Note: the PDK is modified. The flow below ran on IHP SG13G2 with a modified .lib file, in which the cells' delays, pin capacitances and power were randomly rescaled. The results are therefore not those of the original IHP SG13G2. The other PDK files (.lef, .gds, wire RC) are unchanged.

`config.mk`:
```
export PLATFORM = ihp-sg13g2
export DESIGN_NAME = pc_hazard_sequencer_flat
export DESIGN_NICKNAME = d
export VERILOG_FILES = /design/src/rtl/pc_hazard_sequencer_if.sv /design/src/rtl/pc_hazard_sequencer.sv /design/src/flat_wrapper.sv
export SDC_FILE = /design/constraint.sdc
export NUM_CORES = 1
export LEC_CHECK = 0
export BUFFER_PORTS_ARGS = -buffer_cell sg13g2_buf_2
export CORE_AREA = 25 25 139 108
export DETAILED_ROUTE_END_ITERATION = 10
export DIE_AREA = 0 0 164 133
export GPL_TIMING_DRIVEN = 0
export LIB_FILES = /design/modified/sg13g2_stdcell_typ_1p20V_25C.lib
export MAX_ROUTING_LAYER = Metal4
export PLACE_DENSITY = 0.76
export SYNTH_ARGS = -nofsm -noshare
export SYNTH_HDL_FRONTEND = slang
export SYNTH_SLANG_ARGS = --single-unit
```
`constraint.sdc`:
```
create_clock -name clk -period 0.9 [get_ports clk]
set_input_delay 0.045 -clock clk [delete_from_list [all_inputs] [get_ports clk]]
set_output_delay 0.045 -clock clk [all_outputs]
set_load 0.01 [all_outputs]
```
`src/rtl/pc_hazard_sequencer_if.sv`:
```
// pc_hazard_sequencer_if
//   Bundle of the fetch/decode/execute control signals around the PC
//   hazard sequencer.
//   slave  : the sequencer (consumes pipeline status, drives controls)
//   master : the pipeline side / testbench (drives status, sees controls)
//   Status : pc_cur, id_rs1, id_rs2, id_uses_rs2, ex_mem_read, ex_rd,
//            ex_redirect, ex_target, imem_ready
//   Control: pc_hold, pc_next, if_id_hold, if_id_flush, id_ex_flush,
//            fetch_timeout, state_dbg, stall_cnt, flush_cnt
interface pc_hazard_sequencer_if;
  logic [31:0] pc_cur;
  logic [4:0]  id_rs1;
  logic [4:0]  id_rs2;
  logic        id_uses_rs2;
  logic        ex_mem_read;
  logic [4:0]  ex_rd;
  logic        ex_redirect;
  logic [31:0] ex_target;
  logic        imem_ready;
  logic        pc_hold;
  logic [31:0] pc_next;
  logic        if_id_hold;
  logic        if_id_flush;
  logic        id_ex_flush;
  logic        fetch_timeout;
  logic [1:0]  state_dbg;
  logic [31:0] stall_cnt;
  logic [31:0] flush_cnt;

  modport slave (
    input  pc_cur, id_rs1, id_rs2, id_uses_rs2, ex_mem_read, ex_rd,
           ex_redirect, ex_target, imem_ready,
    output pc_hold, pc_next, if_id_hold, if_id_flush, id_ex_flush,
           fetch_timeout, state_dbg, stall_cnt, flush_cnt
  );

  modport master (
    output pc_cur, id_rs1, id_rs2, id_uses_rs2, ex_mem_read, ex_rd,
           ex_redirect, ex_target, imem_ready,
    input  pc_hold, pc_next, if_id_hold, if_id_flush, id_ex_flush,
           fetch_timeout, state_dbg, stall_cnt, flush_cnt
  );
endinterface

```
`src/rtl/pc_hazard_sequencer.sv`:
```
// pc_hazard_sequencer
//   Next-PC selection plus hold/flush sequencing for the PC register and
//   the IF/ID and ID/EX pipeline registers of the 5-stage RV32 pipeline.
//   Controls are Mealy (registered state + current inputs) so the
//   pipeline registers act on them at the same clock edge.
//   Ports:
//     clk   : clock
//     reset : synchronous, active-high reset
//     bus   : pc_hazard_sequencer_if.slave (status in, controls out)
//   Parameters:
//     WAIT_LIMIT : consecutive IMEM wait cycles that set fetch_timeout
//     WCNT_W     : wait counter width, 2**WCNT_W > WAIT_LIMIT
//   Optional feature macro: PC_SEQ_PERF_CTR_EN builds the stall/flush
//   performance counters; otherwise they read as 0.
//
//   state    | meaning
//   RUN      | normal fetch/advance
//   STALL    | one-cycle bubble after a load-use hazard
//   REDIRECT | one cycle after an EX redirect, ID holds a bubble
//   WAIT     | waiting for instruction memory
module pc_hazard_sequencer #(
  parameter int WAIT_LIMIT = 255,
  parameter int WCNT_W     = 8
) (
  input logic                  clk,
  input logic                  reset,
  pc_hazard_sequencer_if.slave bus
);

  typedef enum logic [1:0] {
    RUN      = 2'd0,
    STALL    = 2'd1,
    REDIRECT = 2'd2,
    WAIT     = 2'd3
  } state_t;

  state_t            state, state_nxt;
  logic [WCNT_W-1:0] wcnt, wcnt_nxt, wcnt_inc;
  logic              timeout_q;
  logic              lu;
  logic              redirect_take;
  logic              pc_hold_c, if_id_hold_c, if_id_flush_c, id_ex_flush_c;
  logic [31:0]       pc_next_c;

  assign lu = bus.ex_mem_read && (bus.ex_rd != 5'd0) &&
              ((bus.ex_rd == bus.id_rs1) ||
               (bus.id_uses_rs2 && (bus.ex_rd == bus.id_rs2)));

  assign wcnt_inc = (wcnt == {WCNT_W{1'b1}}) ? wcnt : wcnt + 1'b1;

  always_comb begin
    state_nxt     = state;
    wcnt_nxt      = wcnt;
    pc_next_c     = bus.pc_cur + 32'd4;
    pc_hold_c     = 1'b0;
    if_id_hold_c  = 1'b0;
    if_id_flush_c = 1'b0;
    id_ex_flush_c = 1'b0;
    redirect_take = 1'b0;
    if (reset) begin
      state_nxt = RUN;
      wcnt_nxt  = '0;
    end else begin
      // Redirect is only honoured where EX can hold a real branch.
      if (bus.ex_redirect && (state != REDIRECT)) begin
        redirect_take = 1'b1;
        pc_next_c     = bus.ex_target;
        if_id_flush_c = 1'b1;
        id_ex_flush_c = 1'b1;
        state_nxt     = REDIRECT;
        wcnt_nxt      = '0;
      end else if (lu && (state == RUN || state == WAIT)) begin
        pc_hold_c     = 1'b1;
        if_id_hold_c  = 1'b1;
        id_ex_flush_c = 1'b1;
        if (state == RUN) begin
          state_nxt = STALL;
        end else begin
          wcnt_nxt = wcnt_inc;
        end
      end else if (!bus.imem_ready) begin
        pc_hold_c     = 1'b1;
        if_id_flush_c = 1'b1;
        state_nxt     = WAIT;
        wcnt_nxt      = (state == WAIT) ? wcnt_inc : WCNT_W'(1);
      end else begin
        state_nxt = RUN;
        wcnt_nxt  = '0;
      end
    end
  end

  always_ff @(posedge clk) begin
    if (reset) begin
      state     <= RUN;
      wcnt      <= '0;
      timeout_q <= 1'b0;
    end else begin
      state <= state_nxt;
      wcnt  <= wcnt_nxt;
      if (state_nxt == WAIT && wcnt_nxt == WCNT_W'(WAIT_LIMIT))
        timeout_q <= 1'b1;
    end
  end

`ifdef PC_SEQ_PERF_CTR_EN
  logic [31:0] stall_q, flush_q;

  always_ff @(posedge clk) begin
    if (reset) begin
      stall_q <= '0;
      flush_q <= '0;
    end else begin
      if (pc_hold_c)     stall_q <= stall_q + 32'd1;
      if (redirect_take) flush_q <= flush_q + 32'd1;
    end
  end

  assign bus.stall_cnt = stall_q;
  assign bus.flush_cnt = flush_q;
`else
  assign bus.stall_cnt = 32'd0;
  assign bus.flush_cnt = 32'd0;
`endif

  assign bus.pc_hold       = pc_hold_c;
  assign bus.pc_next       = pc_next_c;
  assign bus.if_id_hold    = if_id_hold_c;
  assign bus.if_id_flush   = if_id_flush_c;
  assign bus.id_ex_flush   = id_ex_flush_c;
  assign bus.fetch_timeout = timeout_q;
  assign bus.state_dbg     = state;

endmodule
```
`src/flat_wrapper.sv`:
```
// flat-port wrapper written by rule: the top's interface ports become plain ports
module pc_hazard_sequencer_flat 
#(
  parameter int WAIT_LIMIT = 255,
  parameter int WCNT_W     = 8
)
  (clk, reset, bus_pc_cur, bus_id_rs1, bus_id_rs2, bus_id_uses_rs2, bus_ex_mem_read, bus_ex_rd, bus_ex_redirect, bus_ex_target, bus_imem_ready, bus_pc_hold, bus_pc_next, bus_if_id_hold, bus_if_id_flush, bus_id_ex_flush, bus_fetch_timeout, bus_state_dbg, bus_stall_cnt, bus_flush_cnt);
  pc_hazard_sequencer_if bus_i ();
  input logic clk;
  input logic reset;
  input wire logic [$bits(bus_i.pc_cur)-1:0] bus_pc_cur;
  input wire logic [$bits(bus_i.id_rs1)-1:0] bus_id_rs1;
  input wire logic [$bits(bus_i.id_rs2)-1:0] bus_id_rs2;
  input wire logic [$bits(bus_i.id_uses_rs2)-1:0] bus_id_uses_rs2;
  input wire logic [$bits(bus_i.ex_mem_read)-1:0] bus_ex_mem_read;
  input wire logic [$bits(bus_i.ex_rd)-1:0] bus_ex_rd;
  input wire logic [$bits(bus_i.ex_redirect)-1:0] bus_ex_redirect;
  input wire logic [$bits(bus_i.ex_target)-1:0] bus_ex_target;
  input wire logic [$bits(bus_i.imem_ready)-1:0] bus_imem_ready;
  output wire logic [$bits(bus_i.pc_hold)-1:0] bus_pc_hold;
  output wire logic [$bits(bus_i.pc_next)-1:0] bus_pc_next;
  output wire logic [$bits(bus_i.if_id_hold)-1:0] bus_if_id_hold;
  output wire logic [$bits(bus_i.if_id_flush)-1:0] bus_if_id_flush;
  output wire logic [$bits(bus_i.id_ex_flush)-1:0] bus_id_ex_flush;
  output wire logic [$bits(bus_i.fetch_timeout)-1:0] bus_fetch_timeout;
  output wire logic [$bits(bus_i.state_dbg)-1:0] bus_state_dbg;
  output wire logic [$bits(bus_i.stall_cnt)-1:0] bus_stall_cnt;
  output wire logic [$bits(bus_i.flush_cnt)-1:0] bus_flush_cnt;
  assign bus_i.pc_cur = bus_pc_cur;
  assign bus_i.id_rs1 = bus_id_rs1;
  assign bus_i.id_rs2 = bus_id_rs2;
  assign bus_i.id_uses_rs2 = bus_id_uses_rs2;
  assign bus_i.ex_mem_read = bus_ex_mem_read;
  assign bus_i.ex_rd = bus_ex_rd;
  assign bus_i.ex_redirect = bus_ex_redirect;
  assign bus_i.ex_target = bus_ex_target;
  assign bus_i.imem_ready = bus_imem_ready;
  assign bus_pc_hold = bus_i.pc_hold;
  assign bus_pc_next = bus_i.pc_next;
  assign bus_if_id_hold = bus_i.if_id_hold;
  assign bus_if_id_flush = bus_i.if_id_flush;
  assign bus_id_ex_flush = bus_i.id_ex_flush;
  assign bus_fetch_timeout = bus_i.fetch_timeout;
  assign bus_state_dbg = bus_i.state_dbg;
  assign bus_stall_cnt = bus_i.stall_cnt;
  assign bus_flush_cnt = bus_i.flush_cnt;
  pc_hazard_sequencer #(.WAIT_LIMIT(WAIT_LIMIT), .WCNT_W(WCNT_W)) u_core (.clk(clk), .reset(reset), .bus(bus_i));
endmodule
```
`ihp-sg13g2_excerpts/config.mk`:
```
# Excerpt of ihp-sg13g2/config.mk
# The design's config.mk overrides what is set with ?=.
export DONT_USE_CELLS += \
sg13g2_lgcp_1 \
sg13g2_sighold \
sg13g2_slgcp_1 \
sg13g2_dfrbp_2
export CORE_MARGIN ?= 17.5
export PLACE_DENSITY ?= 0.65
export MIN_ROUTING_LAYER    ?= Metal2
export MAX_ROUTING_LAYER    ?= Metal5
```
`ihp-sg13g2_excerpts/tech.lef`:
```
# Excerpt of ihp-sg13g2/lef/sg13g2_tech.lef
LAYER Metal2
  TYPE ROUTING ;
  DIRECTION VERTICAL ;
  PITCH 0.48 ;
  WIDTH 0.20 ;
END Metal2
LAYER Metal3
  TYPE ROUTING ;
  DIRECTION HORIZONTAL ;
  PITCH 0.42 ;
  WIDTH 0.20 ;
END Metal3
LAYER Metal4
  TYPE ROUTING ;
  DIRECTION VERTICAL ;
  PITCH 0.48 ;
  WIDTH 0.20 ;
END Metal4
LAYER Metal5
  TYPE ROUTING ;
  DIRECTION HORIZONTAL ;
  PITCH 0.42 ;
  WIDTH 0.20 ;
END Metal5
# Excerpt of ihp-sg13g2/lef/sg13g2_stdcell.lef
SITE CoreSite
  CLASS CORE ;
  SIZE 0.48 BY 3.78 ;
END CoreSite
```
`ihp-sg13g2_excerpts/setRC.tcl`:
```
# Excerpt of ihp-sg13g2/setRC.tcl
# Resistance in kohm and capacitance in pF, per um of wire. Final timing uses extracted values instead.
set_layer_rc -layer Metal2 -resistance 2.53519E-03 -capacitance 1.69121E-04
set_layer_rc -layer Metal3 -resistance 1.54329E-03 -capacitance 1.82832E-04
set_layer_rc -layer Metal4 -resistance 6.31424E-04 -capacitance 1.66454E-04
set_layer_rc -layer Metal5 -resistance 6.84051E-04 -capacitance 8.57431E-05
set_wire_rc -signal -resistance 2.07259E-03 -capacitance 1.73072E-04
set_wire_rc -clock -resistance 2.48603E-03 -capacitance 1.44812E-04
```
`ihp-sg13g2_excerpts/modified/cells.lib`:
```
/* modified .lib (not the original values) */
/* An excerpt, not the whole library; the values are the modified ones that the flow read. It holds,
   for a selection of cell families, the type with the most instances after synthesis. It also
   covers part of the worst setup path after layout. Some of that path's arcs have their delay
   table, with only the index points near the path's slews and loads. Of an arc's conditions, only
   those that set its delay on the path are kept. The other tables are samples, cut to their first
   index points. Everything else is left out. */
/* /design/modified/sg13g2_stdcell_typ_1p20V_25C.lib (modified) */
library (sg13g2_stdcell_typ_1p20V_25C) {
  delay_model : table_lookup;
  capacitive_load_unit (1,pf);
  leakage_power_unit : "1pW";
  time_unit : "1ns";
  voltage_unit : "1V";
  input_threshold_pct_fall : 50;
  input_threshold_pct_rise : 50;
  nom_voltage : 1.2;
  output_threshold_pct_fall : 50;
  output_threshold_pct_rise : 50;
  slew_lower_threshold_pct_fall : 20;
  slew_lower_threshold_pct_rise : 20;
  slew_upper_threshold_pct_fall : 80;
  slew_upper_threshold_pct_rise : 80;
  power_lut_template (POWER_7x7ds1) {
    variable_1 : input_transition_time;
    variable_2 : total_output_net_capacitance;
  }
  lu_table_template (TIMING_DELAY_7x7ds1) {
    variable_1 : input_net_transition;
    variable_2 : total_output_net_capacitance;
  }
  power_lut_template (passive_POWER_7x1ds1) {
    variable_1 : input_transition_time;
  }
  cell (sg13g2_a21oi_1) {
    area : 9.072;
    cell_leakage_power : 151.11;
    pin (Y) {
      direction : "output";
      function : "!((A1*A2)+B1)";
    }
    pin (A1) {
      direction : "input";
      capacitance : 0.002381;
      rise_capacitance : 0.00235888;
      fall_capacitance : 0.00240312;
    }
    pin (A2) {
      direction : "input";
      capacitance : 0.0024091;
      rise_capacitance : 0.0024457;
      fall_capacitance : 0.0023725;
    }
    pin (B1) {
      direction : "input";
      capacitance : 0.00227385;
      rise_capacitance : 0.00232955;
      fall_capacitance : 0.00221815;
    }
  }
  cell (sg13g2_a221oi_1) {
    area : 14.5152;
    pin (Y) {
      direction : "output";
      function : "!((A1*A2)+(B1*B2)+C1)";
      timing () {
        related_pin : "A2";
        timing_sense : negative_unate;
        timing_type : combinational;
        when : "(A1 * B1 * !B2 * !C1)";
        cell_rise (TIMING_DELAY_7x7ds1) {
          index_1 ("0.0186, 0.0966, 0.174");
          index_2 ("0.001, 0.0234");
          values ( \
            "0.0996416, 0.267354", \
            "0.125066, 0.293835", \
            "0.142338, 0.313506" \
          );
        }
      }
    }
    pin (A1) {
      direction : "input";
      capacitance : 0.00234357;
      rise_capacitance : 0.00232359;
      fall_capacitance : 0.00236356;
    }
    pin (A2) {
      direction : "input";
      capacitance : 0.00237195;
      rise_capacitance : 0.0024101;
      fall_capacitance : 0.00233381;
    }
    pin (B1) {
      direction : "input";
      capacitance : 0.00231038;
      rise_capacitance : 0.00230381;
      fall_capacitance : 0.00231695;
    }
    pin (B2) {
      direction : "input";
      capacitance : 0.00238627;
      rise_capacitance : 0.00243735;
      fall_capacitance : 0.00233519;
    }
    pin (C1) {
      direction : "input";
      capacitance : 0.00225616;
      rise_capacitance : 0.00231736;
      fall_capacitance : 0.00219496;
    }
  }
  cell (sg13g2_and2_1) {
    area : 9.072;
    cell_leakage_power : 170.636;
    pin (X) {
      direction : "output";
      function : "(A*B)";
      timing () {
        related_pin : "A";
        timing_sense : positive_unate;
        timing_type : combinational;
        cell_rise (TIMING_DELAY_7x7ds1) {
          index_1 ("0.0186, 0.0966, 0.174");
          index_2 ("0.001, 0.0234, 0.039");
          values ( \
            "0.0324858, 0.0661902, 0.0876046", \
            "0.0482587, 0.0824401, 0.103817", \
            "0.0586094, 0.0931956, 0.114684" \
          );
        }
      }
    }
    pin (A) {
      direction : "input";
      capacitance : 0.00211032;
      rise_capacitance : 0.00211183;
      fall_capacitance : 0.00210881;
    }
    pin (B) {
      direction : "input";
      capacitance : 0.00210498;
      rise_capacitance : 0.00214928;
      fall_capacitance : 0.00206067;
    }
  }
  cell (sg13g2_buf_1) {
    area : 7.2576;
    cell_leakage_power : 126.865;
    pin (X) {
      direction : "output";
      function : "A";
      internal_power () {
        related_pin : "A";
        rise_power (POWER_7x7ds1) {
          index_1 ("0.0186, 0.0966, 0.174");
          index_2 ("0.001, 0.0234");
          values ( \
            "0.00697159, 0.00747179", \
            "0.00664052, 0.00705051", \
            "0.00668687, 0.00698764" \
          );
        }
      }
    }
    pin (A) {
      direction : "input";
      capacitance : 0.00185598;
      rise_capacitance : 0.00188004;
      fall_capacitance : 0.00183192;
    }
  }
  cell (sg13g2_buf_2) {
    area : 9.072;
    pin (X) {
      direction : "output";
      function : "A";
      timing () {
        related_pin : "A";
        timing_sense : positive_unate;
        timing_type : combinational;
        cell_fall (TIMING_DELAY_7x7ds1) {
          index_1 ("0.0186, 0.0966, 0.174");
          index_2 ("0.001, 0.0468");
          values ( \
            "0.0305239, 0.061284", \
            "0.0486644, 0.0800745", \
            "0.060591, 0.0929535" \
          );
        }
      }
    }
    pin (A) {
      direction : "input";
      capacitance : 0.00214779;
      rise_capacitance : 0.00218366;
      fall_capacitance : 0.00211193;
    }
  }
  cell (sg13g2_dfrbpq_1) {
    area : 48.9888;
    cell_leakage_power : 995.506;
    pin (Q) {
      direction : "output";
      function : "IQ";
    }
    pin (CLK) {
      direction : "input";
      capacitance : 0.00299125;
      rise_capacitance : 0.0032069;
      fall_capacitance : 0.00273967;
      internal_power () {
        rise_power (passive_POWER_7x1ds1) {
          index_1 ("0.0186, 0.0966");
          values ( \
            "0.0133666, 0.0128992" \
          );
        }
      }
    }
    pin (D) {
      direction : "input";
      capacitance : 0.00153319;
      rise_capacitance : 0.00152229;
      fall_capacitance : 0.0015441;
    }
    pin (RESET_B) {
      direction : "input";
      capacitance : 0.00549359;
      rise_capacitance : 0.00550432;
      fall_capacitance : 0.00548465;
    }
    ff (IQ,IQN) {
      clear : "RESET_B'";
      clocked_on : "CLK";
      next_state : "D";
    }
  }
  cell (sg13g2_dfrbpq_2) {
    area : 50.8032;
    pin (Q) {
      direction : "output";
      function : "IQ";
      timing () {
        related_pin : "CLK";
        timing_sense : non_unate;
        timing_type : rising_edge;
        cell_fall (TIMING_DELAY_7x7ds1) {
          index_1 ("0.0186, 0.0966");
          index_2 ("0.001, 0.0468");
          values ( \
            "0.15512, 0.213127", \
            "0.190067, 0.248007" \
          );
        }
      }
    }
    pin (CLK) {
      direction : "input";
      capacitance : 0.00300138;
      rise_capacitance : 0.0032174;
      fall_capacitance : 0.00274937;
    }
    pin (D) {
      direction : "input";
      capacitance : 0.00153714;
      rise_capacitance : 0.0015264;
      fall_capacitance : 0.0015479;
    }
    pin (RESET_B) {
      direction : "input";
      capacitance : 0.00554118;
      rise_capacitance : 0.00555237;
      fall_capacitance : 0.00553186;
    }
    ff (IQ,IQN) {
      clear : "RESET_B'";
      clocked_on : "CLK";
      next_state : "D";
    }
  }
  cell (sg13g2_inv_1) {
    area : 5.4432;
    cell_leakage_power : 117.186;
    pin (Y) {
      direction : "output";
      function : "!(A)";
      timing () {
        related_pin : "A";
        timing_sense : negative_unate;
        timing_type : combinational;
        cell_rise (TIMING_DELAY_7x7ds1) {
          index_1 ("0.0186, 0.0966");
          index_2 ("0.001, 0.0234");
          values ( \
            "0.0193308, 0.0798031", \
            "0.0374434, 0.119736" \
          );
        }
      }
    }
    pin (A) {
      direction : "input";
      capacitance : 0.00203589;
      rise_capacitance : 0.00207263;
      fall_capacitance : 0.00199915;
    }
  }
  cell (sg13g2_mux2_1) {
    area : 18.144;
    cell_leakage_power : 534.556;
    pin (X) {
      direction : "output";
      function : "(!S*A0)+(S*A1)";
      timing () {
        related_pin : "A0";
        timing_sense : positive_unate;
        timing_type : combinational;
        cell_rise (TIMING_DELAY_7x7ds1) {
          index_1 ("0.0186, 0.0966, 0.174");
          index_2 ("0.001, 0.0234");
          values ( \
            "0.0404365, 0.076582", \
            "0.0586134, 0.0949291", \
            "0.0709826, 0.107755" \
          );
        }
      }
    }
    pin (A0) {
      direction : "input";
      capacitance : 0.00216883;
      rise_capacitance : 0.00220195;
      fall_capacitance : 0.0021357;
    }
    pin (A1) {
      direction : "input";
      capacitance : 0.00225;
      rise_capacitance : 0.00228298;
      fall_capacitance : 0.00221701;
    }
    pin (S) {
      direction : "input";
      capacitance : 0.00393924;
      rise_capacitance : 0.00397534;
      fall_capacitance : 0.00390314;
    }
  }
  cell (sg13g2_nand2_1) {
    area : 7.2576;
    cell_leakage_power : 92.62;
    pin (Y) {
      direction : "output";
      function : "!(A*B)";
    }
    pin (A) {
      direction : "input";
      capacitance : 0.00294365;
      rise_capacitance : 0.00298619;
      fall_capacitance : 0.0029011;
    }
    pin (B) {
      direction : "input";
      capacitance : 0.00303768;
      rise_capacitance : 0.00315795;
      fall_capacitance : 0.0029174;
    }
  }
  cell (sg13g2_nand3b_1) {
    area : 12.7008;
    pin (Y) {
      direction : "output";
      function : "!(!A_N*B*C)";
      timing () {
        related_pin : "B";
        timing_sense : negative_unate;
        timing_type : combinational;
        cell_fall (TIMING_DELAY_7x7ds1) {
          index_1 ("0.0186, 0.0966, 0.174");
          index_2 ("0.001, 0.0234, 0.039");
          values ( \
            "0.039362, 0.134694, 0.200022", \
            "0.0567195, 0.158157, 0.223809", \
            "0.0686111, 0.179928, 0.24679" \
          );
        }
      }
    }
    pin (A_N) {
      direction : "input";
      capacitance : 0.00226701;
      rise_capacitance : 0.00229757;
      fall_capacitance : 0.00223644;
    }
    pin (B) {
      direction : "input";
      capacitance : 0.00303255;
      rise_capacitance : 0.00314037;
      fall_capacitance : 0.00292473;
    }
    pin (C) {
      direction : "input";
      capacitance : 0.00304964;
      rise_capacitance : 0.00317337;
      fall_capacitance : 0.0029259;
    }
  }
  cell (sg13g2_nor2_1) {
    area : 7.2576;
    cell_leakage_power : 96.1913;
    pin (Y) {
      direction : "output";
      function : "!(A+B)";
      timing () {
        related_pin : "A";
        timing_sense : negative_unate;
        timing_type : combinational;
        cell_rise (TIMING_DELAY_7x7ds1) {
          index_1 ("0.0186, 0.0966, 0.174");
          index_2 ("0.001, 0.0234");
          values ( \
            "0.0243298, 0.100292", \
            "0.0380541, 0.118343", \
            "0.0455114, 0.134094" \
          );
        }
      }
    }
    pin (A) {
      direction : "input";
      capacitance : 0.00304068;
      rise_capacitance : 0.00301218;
      fall_capacitance : 0.00306918;
    }
    pin (B) {
      direction : "input";
      capacitance : 0.00291906;
      rise_capacitance : 0.00299277;
      fall_capacitance : 0.00284534;
    }
  }
  cell (sg13g2_o21ai_1) {
    area : 9.072;
    cell_leakage_power : 172.23;
    pin (Y) {
      direction : "output";
      function : "!((A1+A2)*B1)";
      timing () {
        related_pin : "A2";
        timing_sense : negative_unate;
        timing_type : combinational;
        cell_rise (TIMING_DELAY_7x7ds1) {
          index_1 ("0.0186, 0.0966, 0.174");
          index_2 ("0.001, 0.0234");
          values ( \
            "0.0403538, 0.149291", \
            "0.0606492, 0.173874", \
            "0.074894, 0.197889" \
          );
        }
      }
    }
    pin (A1) {
      direction : "input";
      capacitance : 0.00259609;
      rise_capacitance : 0.00266742;
      fall_capacitance : 0.00252477;
    }
    pin (A2) {
      direction : "input";
      capacitance : 0.00257226;
      rise_capacitance : 0.00271621;
      fall_capacitance : 0.00242832;
    }
    pin (B1) {
      direction : "input";
      capacitance : 0.00247142;
      rise_capacitance : 0.00254071;
      fall_capacitance : 0.00240212;
    }
  }
  cell (sg13g2_or4_1) {
    area : 14.5152;
    cell_leakage_power : 163.824;
    pin (X) {
      direction : "output";
      function : "(A+B+C+D)";
      timing () {
        related_pin : "C";
        timing_sense : positive_unate;
        timing_type : combinational;
        cell_fall (TIMING_DELAY_7x7ds1) {
          index_1 ("0.0186, 0.0966");
          index_2 ("0.001, 0.0234, 0.039");
          values ( \
            "0.144627, 0.220003, 0.256365", \
            "0.166923, 0.242854, 0.279068" \
          );
        }
      }
    }
    pin (A) {
      direction : "input";
      capacitance : 0.00266549;
      rise_capacitance : 0.00267905;
      fall_capacitance : 0.00265192;
    }
    pin (B) {
      direction : "input";
      capacitance : 0.00257206;
      rise_capacitance : 0.00260822;
      fall_capacitance : 0.00253592;
    }
    pin (C) {
      direction : "input";
      capacitance : 0.00253832;
      rise_capacitance : 0.00259083;
      fall_capacitance : 0.00248582;
    }
    pin (D) {
      direction : "input";
      capacitance : 0.00245376;
      rise_capacitance : 0.00256117;
      fall_capacitance : 0.00234635;
    }
  }
  cell (sg13g2_tiehi) {
    area : 7.2576;
    cell_leakage_power : 75.4859;
    pin (L_HI) {
      direction : "output";
      function : "1";
    }
  }
  cell (sg13g2_xor2_1) {
    area : 14.5152;
    cell_leakage_power : 330.822;
    pin (X) {
      direction : "output";
      function : "(A^B)";
      timing () {
        related_pin : "A";
        timing_sense : non_unate;
        timing_type : combinational;
        cell_rise (TIMING_DELAY_7x7ds1) {
          index_1 ("0.0186, 0.0966, 0.174");
          index_2 ("0.001, 0.0234");
          values ( \
            "0.0328867, 0.106774", \
            "0.0489102, 0.12531", \
            "0.058716, 0.140913" \
          );
        }
      }
      internal_power () {
        related_pin : "B";
        rise_power (POWER_7x7ds1) {
          index_1 ("0.0186, 0.0966, 0.174");
          index_2 ("0.001, 0.0234, 0.039");
          values ( \
            "0.00801527, 0.00754299, 0.00729882", \
            "0.00722923, 0.00716661, 0.00700885", \
            "0.00705366, 0.00707755, 0.00696178" \
          );
        }
      }
    }
    pin (A) {
      direction : "input";
      capacitance : 0.0053431;
      rise_capacitance : 0.00540669;
      fall_capacitance : 0.0052795;
    }
    pin (B) {
      direction : "input";
      capacitance : 0.00477612;
      rise_capacitance : 0.0048516;
      fall_capacitance : 0.00470064;
    }
  }
}
```
(results with the modified .lib)
The excerpt's cells in the synthesized netlist
Cells by type
  buf_1: number 74, area of all instances 537.1 um^2
  nand2_1: number 39, area of all instances 283.0 um^2
  o21ai_1: number 30, area of all instances 272.2 um^2
  xor2_1: number 21, area of all instances 304.8 um^2
  and2_1: number 16, area of all instances 145.2 um^2
  nor2_1: number 12, area of all instances 87.1 um^2
  dfrbpq_1: number 11, area of all instances 538.9 um^2
  mux2_1: number 8, area of all instances 145.2 um^2
  a21oi_1: number 7, area of all instances 63.5 um^2
  inv_1: number 7, area of all instances 38.1 um^2
  or4_1: number 5, area of all instances 72.6 um^2
  buf_2: number 2, area of all instances 18.1 um^2
  a221oi_1: number 1, area of all instances 14.5 um^2
  nand3b_1: number 1, area of all instances 12.7 um^2
  tiehi: number 1, area of all instances 7.3 um^2
  types not in the excerpt (16): number 70, area of all instances 838.2 um^2
  all cells: number 305, area of all instances 3378.4 um^2

Worst setup path after layout, arc by arc
Loads are pin plus wire capacitance. Wire resistance can move a delay away from a plain table lookup.
Start of the path
  path kind: register -> register
  launch clock arrival: 0.0818 ns
Arcs
  dfrbpq_2: timing arc CLK to Q, edge in and out rise to fall, input wire delay 0.0000 ns, input slew 0.0232 ns, fanout 2, load capacitance 0.0088 pF, cell delay 0.1671 ns
  or2_1: timing arc A to X, edge in and out fall to fall, input wire delay 0.0001 ns, input slew 0.0256 ns, fanout 1, load capacitance 0.0032 pF, cell delay 0.0886 ns
  buf_2: timing arc A to X, edge in and out fall to fall, input wire delay 0.0000 ns, input slew 0.0246 ns, fanout 3, load capacitance 0.0137 pF, cell delay 0.0404 ns
  or4_1: timing arc C to X, edge in and out fall to fall, input wire delay 0.0002 ns, input slew 0.0166 ns, fanout 1, load capacitance 0.0042 pF, cell delay 0.1550 ns
  a21o_1: timing arc A2 to X, edge in and out fall to fall, input wire delay 0.0000 ns, input slew 0.0394 ns, fanout 2, load capacitance 0.0064 pF, cell delay 0.1046 ns
  a221oi_1: timing arc A2 to Y, edge in and out fall to rise, input wire delay 0.0001 ns, input slew 0.0304 ns, fanout 1, load capacitance 0.0054 pF, cell delay 0.1365 ns
  buf_2: timing arc A to X, edge in and out rise to rise, input wire delay 0.0001 ns, input slew 0.1128 ns, fanout 2, load capacitance 0.0103 pF, cell delay 0.0565 ns
  nand3b_1: timing arc B to Y, edge in and out rise to fall, input wire delay 0.0002 ns, input slew 0.0178 ns, fanout 1, load capacitance 0.0043 pF, cell delay 0.0532 ns
  o21ai_1: timing arc A2 to Y, edge in and out fall to rise, input wire delay 0.0000 ns, input slew 0.0436 ns, fanout 1, load capacitance 0.0023 pF, cell delay 0.0533 ns
At the end point
  data arrival time: 0.9376 ns
  required time: 0.8678 ns
  setup slack: -0.0698 ns

(results with the modified .lib)
==> impl_results.md <==
* Outcome: complete, but fails checks
* Failing checks: negative setup slack
* Simple-gate area share of the yosys netlist at 33.19%
* Pwr Density at 355.5 nW/um2
* Worst Skew at 2.427 ps
* Switching Power at 470.7 uW
* Multi-input gate area at 2257 um2
* Worst Setup SP: u_core.bus.state_dbg[0]
* Tmin final at 969.8 ps
* Row Count at 21
* Largest area contributor in the netlist: dfrbpq_1
* Vias per inst at 4.651
* Slowest CP cell: dfrbpq_2
* Max VDD drop at 3936 uV
* Slew margin rel. at 92.70%
* ANT nets after route at 0
* Antenna violations before repair at 0
* Design Area, Final at 5258 um2
* Hold Vio Cnt, Final at 0
* Number of global-route vias before repair at 2585
* Metal3 Wirelength at 5879 um
* RSZ-0062 raised after global routing: yes
* Chip height at 133 um
* Area contributors post-synth: dfrbpq_1 (16%), buf_1 (16%), xor2_1 (9.0%), nand2_1 (8.4%), o21ai_1 (8.1%)
* Static Leak at 0.3288 uW
* Top-area cell type share of the netlist area at 15.95%
* Actual slew at the worst max-slew pin at 183.0 ps
* CTS hold repair buffers at 0
* Initial drt markers at 111
* Slowest stage delay, CP at 170 ps
* Sequential-to-total area share from yosys stat at 15.95%
* Register area at 542.5 um2
* GRT overflow at 0
* FF+latch count, synth at 11
* Vias at 2428
* Core ar. at 8992 um2
* Int Pwr at 1398 uW
* Fin worst setup slack at -69.82 ps
* DRT Pass-1 Iters at 5
* Sink Count at 11
* Complex-gate fraction of the synthesized area at 11.81%
* Critical Path Fanout Max at 3
* Fraction of synthesized cell area in xor and xnor cells at 16.76%
* Critical path required time at 870 ps
* Num CTS Buffers at 3
* Worst path depth at 8
* Nature of the critical path endpoint: flop
* Worst r2r src: u_core.bus.state_dbg[0]
* Clock power frac at 16.5%
* DP Area at 5077 um2
* WS Path Type: flop to flop
* P&R area growth vs syn at 55.64%
* Ratio of final minimum period to clock period at 107.8%
* Tap cell count at 0
* Max-fanout violation count at 0
* Crit path launch type: flop
* Routed len/inst at 24.51 um
* Post-synthesis cell count at 305
* Die area at 21810 um2
* Data arrival, critical path at 940 ps
* Fillers at 566
* Global-route wire length before repair at 17770 um
* Antenna cells at 0
* Buf+Inv Stages, Crit Path at 2
* Cell count of the worst reg-to-reg path at 8
* Total wire length at 12800 um
* R2R Setup Slk at -70 ps
* Max Freq at 1031 MHz
* Top Family by Delay on Critical Path: compound AO/OA/AOI/OAI gates
* Pre-CTS WS at -109.7 ps
* DP HPWL at 11610 um
* Total GRT Usage at 10.17%
* Post-route DRC violation count at 0
* Pin count of the biggest net entering global routing at 9
* Clock Tree Buf Depth at 2
* Layout Nets at 608
* Part of the power in registers at 43.9%
* Clk pin slew, worst setup/hold paths at 20 ps
* Primary FF master, synth: dfrbpq_1
* I/O pin cnt at 188
* CP endpoint: u_core.bus.fetch_timeout
* Combinational power share at 39.6%
* CTS H-tree lvls at 1
* Main combinational cell family by area after synthesis: simple AND/OR/NAND/NOR gates
* Classification of the worst-slack hold path: input port to flop
* Post-Syn Area at 3378 um2
* Reg2reg end: u_core.bus.fetch_timeout
* Max-slew violations at 0
* # setup viols final at 1
* Starting density of the core at 37.57%
* DR WL Metal4 at 265 um
* Clock latency on the worst-skew pair at 80 ps
* CP cell instances: or2_1, buf_2, or4_1, a21o_1, a221oi_1, buf_2, nand3b_1, o21ai_1
* Share of layout cells above drive strength 1 at 27.59%
* Mux cell area share after synthesis at 4.297%
* YS warnings at 1
* Synthesized area per cell at 11.08 um2
* PortBufs at 122
* Die width at 164 um
* RePlAce Congestion at 0.7918
* Switching Share at 25.18%
* CTS tree: done
* WL Metal2 at 6652 um
* Synth unique cells at 31
* Max-cap violations at 0
* Cell repeated most along the worst path: buf_2
* Clk root buf: buf_4
## worst reg2reg max path, delay by kind of cell, from the launching register on
family / cells / stage delay, ps
simple gates: 3 / 300
compound gates: 3 / 290
flops: 1 / 170
buf+inv: 2 / 100
## state kept, by name, summed over array words and instances, names as in the netlist
name                      flops
u_core.bus.state_dbg          2
u_core.wcnt                   8
u_core.bus.fetch_timeout      1
## Yosys cell counts, drive strengths merged, types with 2 or more instances
cell,number
and2,16
or3,2
or4,6
o21ai,30
buf,76
xor2,21
nand2,39
nor3,7
nand3,9
a21oi,7
and3,4
a21o,3
mux2,8
xnor2,18
nor2b,2
nor4,3
or2,3
nand4,5
nand2b,2
dfrbpq,11
nor2,12
and4,9
inv,7
## metrics by stage
step	power, uW	TNS, ps	cells	hold WS [ps]	utilization, %
final	1869	-69.82	522	91.77	58.47
after global routing	1968	-214.5	522	101.1	58.47
after CTS	1839	-34.53	519	90.85	57.77
after detailed placement	1515	-109.7	508	177.6	56.46
after global placement	1488	-64.08	500	184.6	55.81
after floorplan	1166	-2.970	378	139.6	-
## repair_timing
item	CTS	global route
pin swaps	6	3
endpoints found under the setup margin	6	29
setup buffers	7	3
gates resized for setup	3	10
## cell families after synthesis
family | after synthesis
other | 2
multiplexers | 8
XOR/XNOR | 39
AO/OA/AOI/OAI | 42
buffers and inverters | 83
AND/OR/NAND/NOR | 120
flip-flops | 11
## cell usage in the layout (no fill, tap or decap), drive strengths merged
cell	instances
buf	220
a21o	3
or4	6
nor4	3
and4	9
tiehi	11
a21oi	7
dfrbpq	11
xnor2	18
a221oi	1
inv	7
nor3	7
or3	2
mux2	8
nand4	5
a22oi	1
nand2b	2
nand2	39
and3	4
nand3b	1
nor2	12
or2	3
xor2	21
o21ai	30
nor2b	2
tielo	64
nand3	9
and2	16
## power by group through the flow
stage	Sequential (uW)	Combinational (uW)	Clock, uW
finish	820	740	309
detailed placement	828	687	0
CTS	819	704	316
global route	820	811	337
global placement	827	660	0
floorplan	827	339	0
## worst min path at each step
| stage | slack, ps | to | cells after the start | start |
|---|---|---|---|---|
| after floorplan | 140 | bus_pc_next[0] | 1 | bus_ex_target[0] |
| after global placement | 180 | u_core.bus.state_dbg[1] | 2 | reset |
| after detailed placement | 180 | u_core.bus.fetch_timeout | 3 | reset |
| after CTS | 90 | u_core.bus.fetch_timeout | 3 | reset |
| after global routing | 100 | u_core.bus.fetch_timeout | 3 | reset |
| final | 90 | u_core.bus.fetch_timeout | 3 | reset |
## layout make-up
cell class              instances  area share, %
tie cells                      75          10.35
repair buffers                140          23.98
inverters                       7         0.7246
plain buffers                  76          10.59
flip-flops and latches         11          10.32
clock buffers                   4          1.104
multi-input cells             209          42.93
## layer usage
metal / GRT usage, % / vias up / share of wire (%)
Metal1: - / 1327 / -
Metal2: 17.17 / 1051 / 52
Metal3: 12.65 / 50 / 46
Metal4: 0 / 0 / 2.1
Metal5: - / - / 0
No activity file was read; power rests on OpenSTA's default activity.
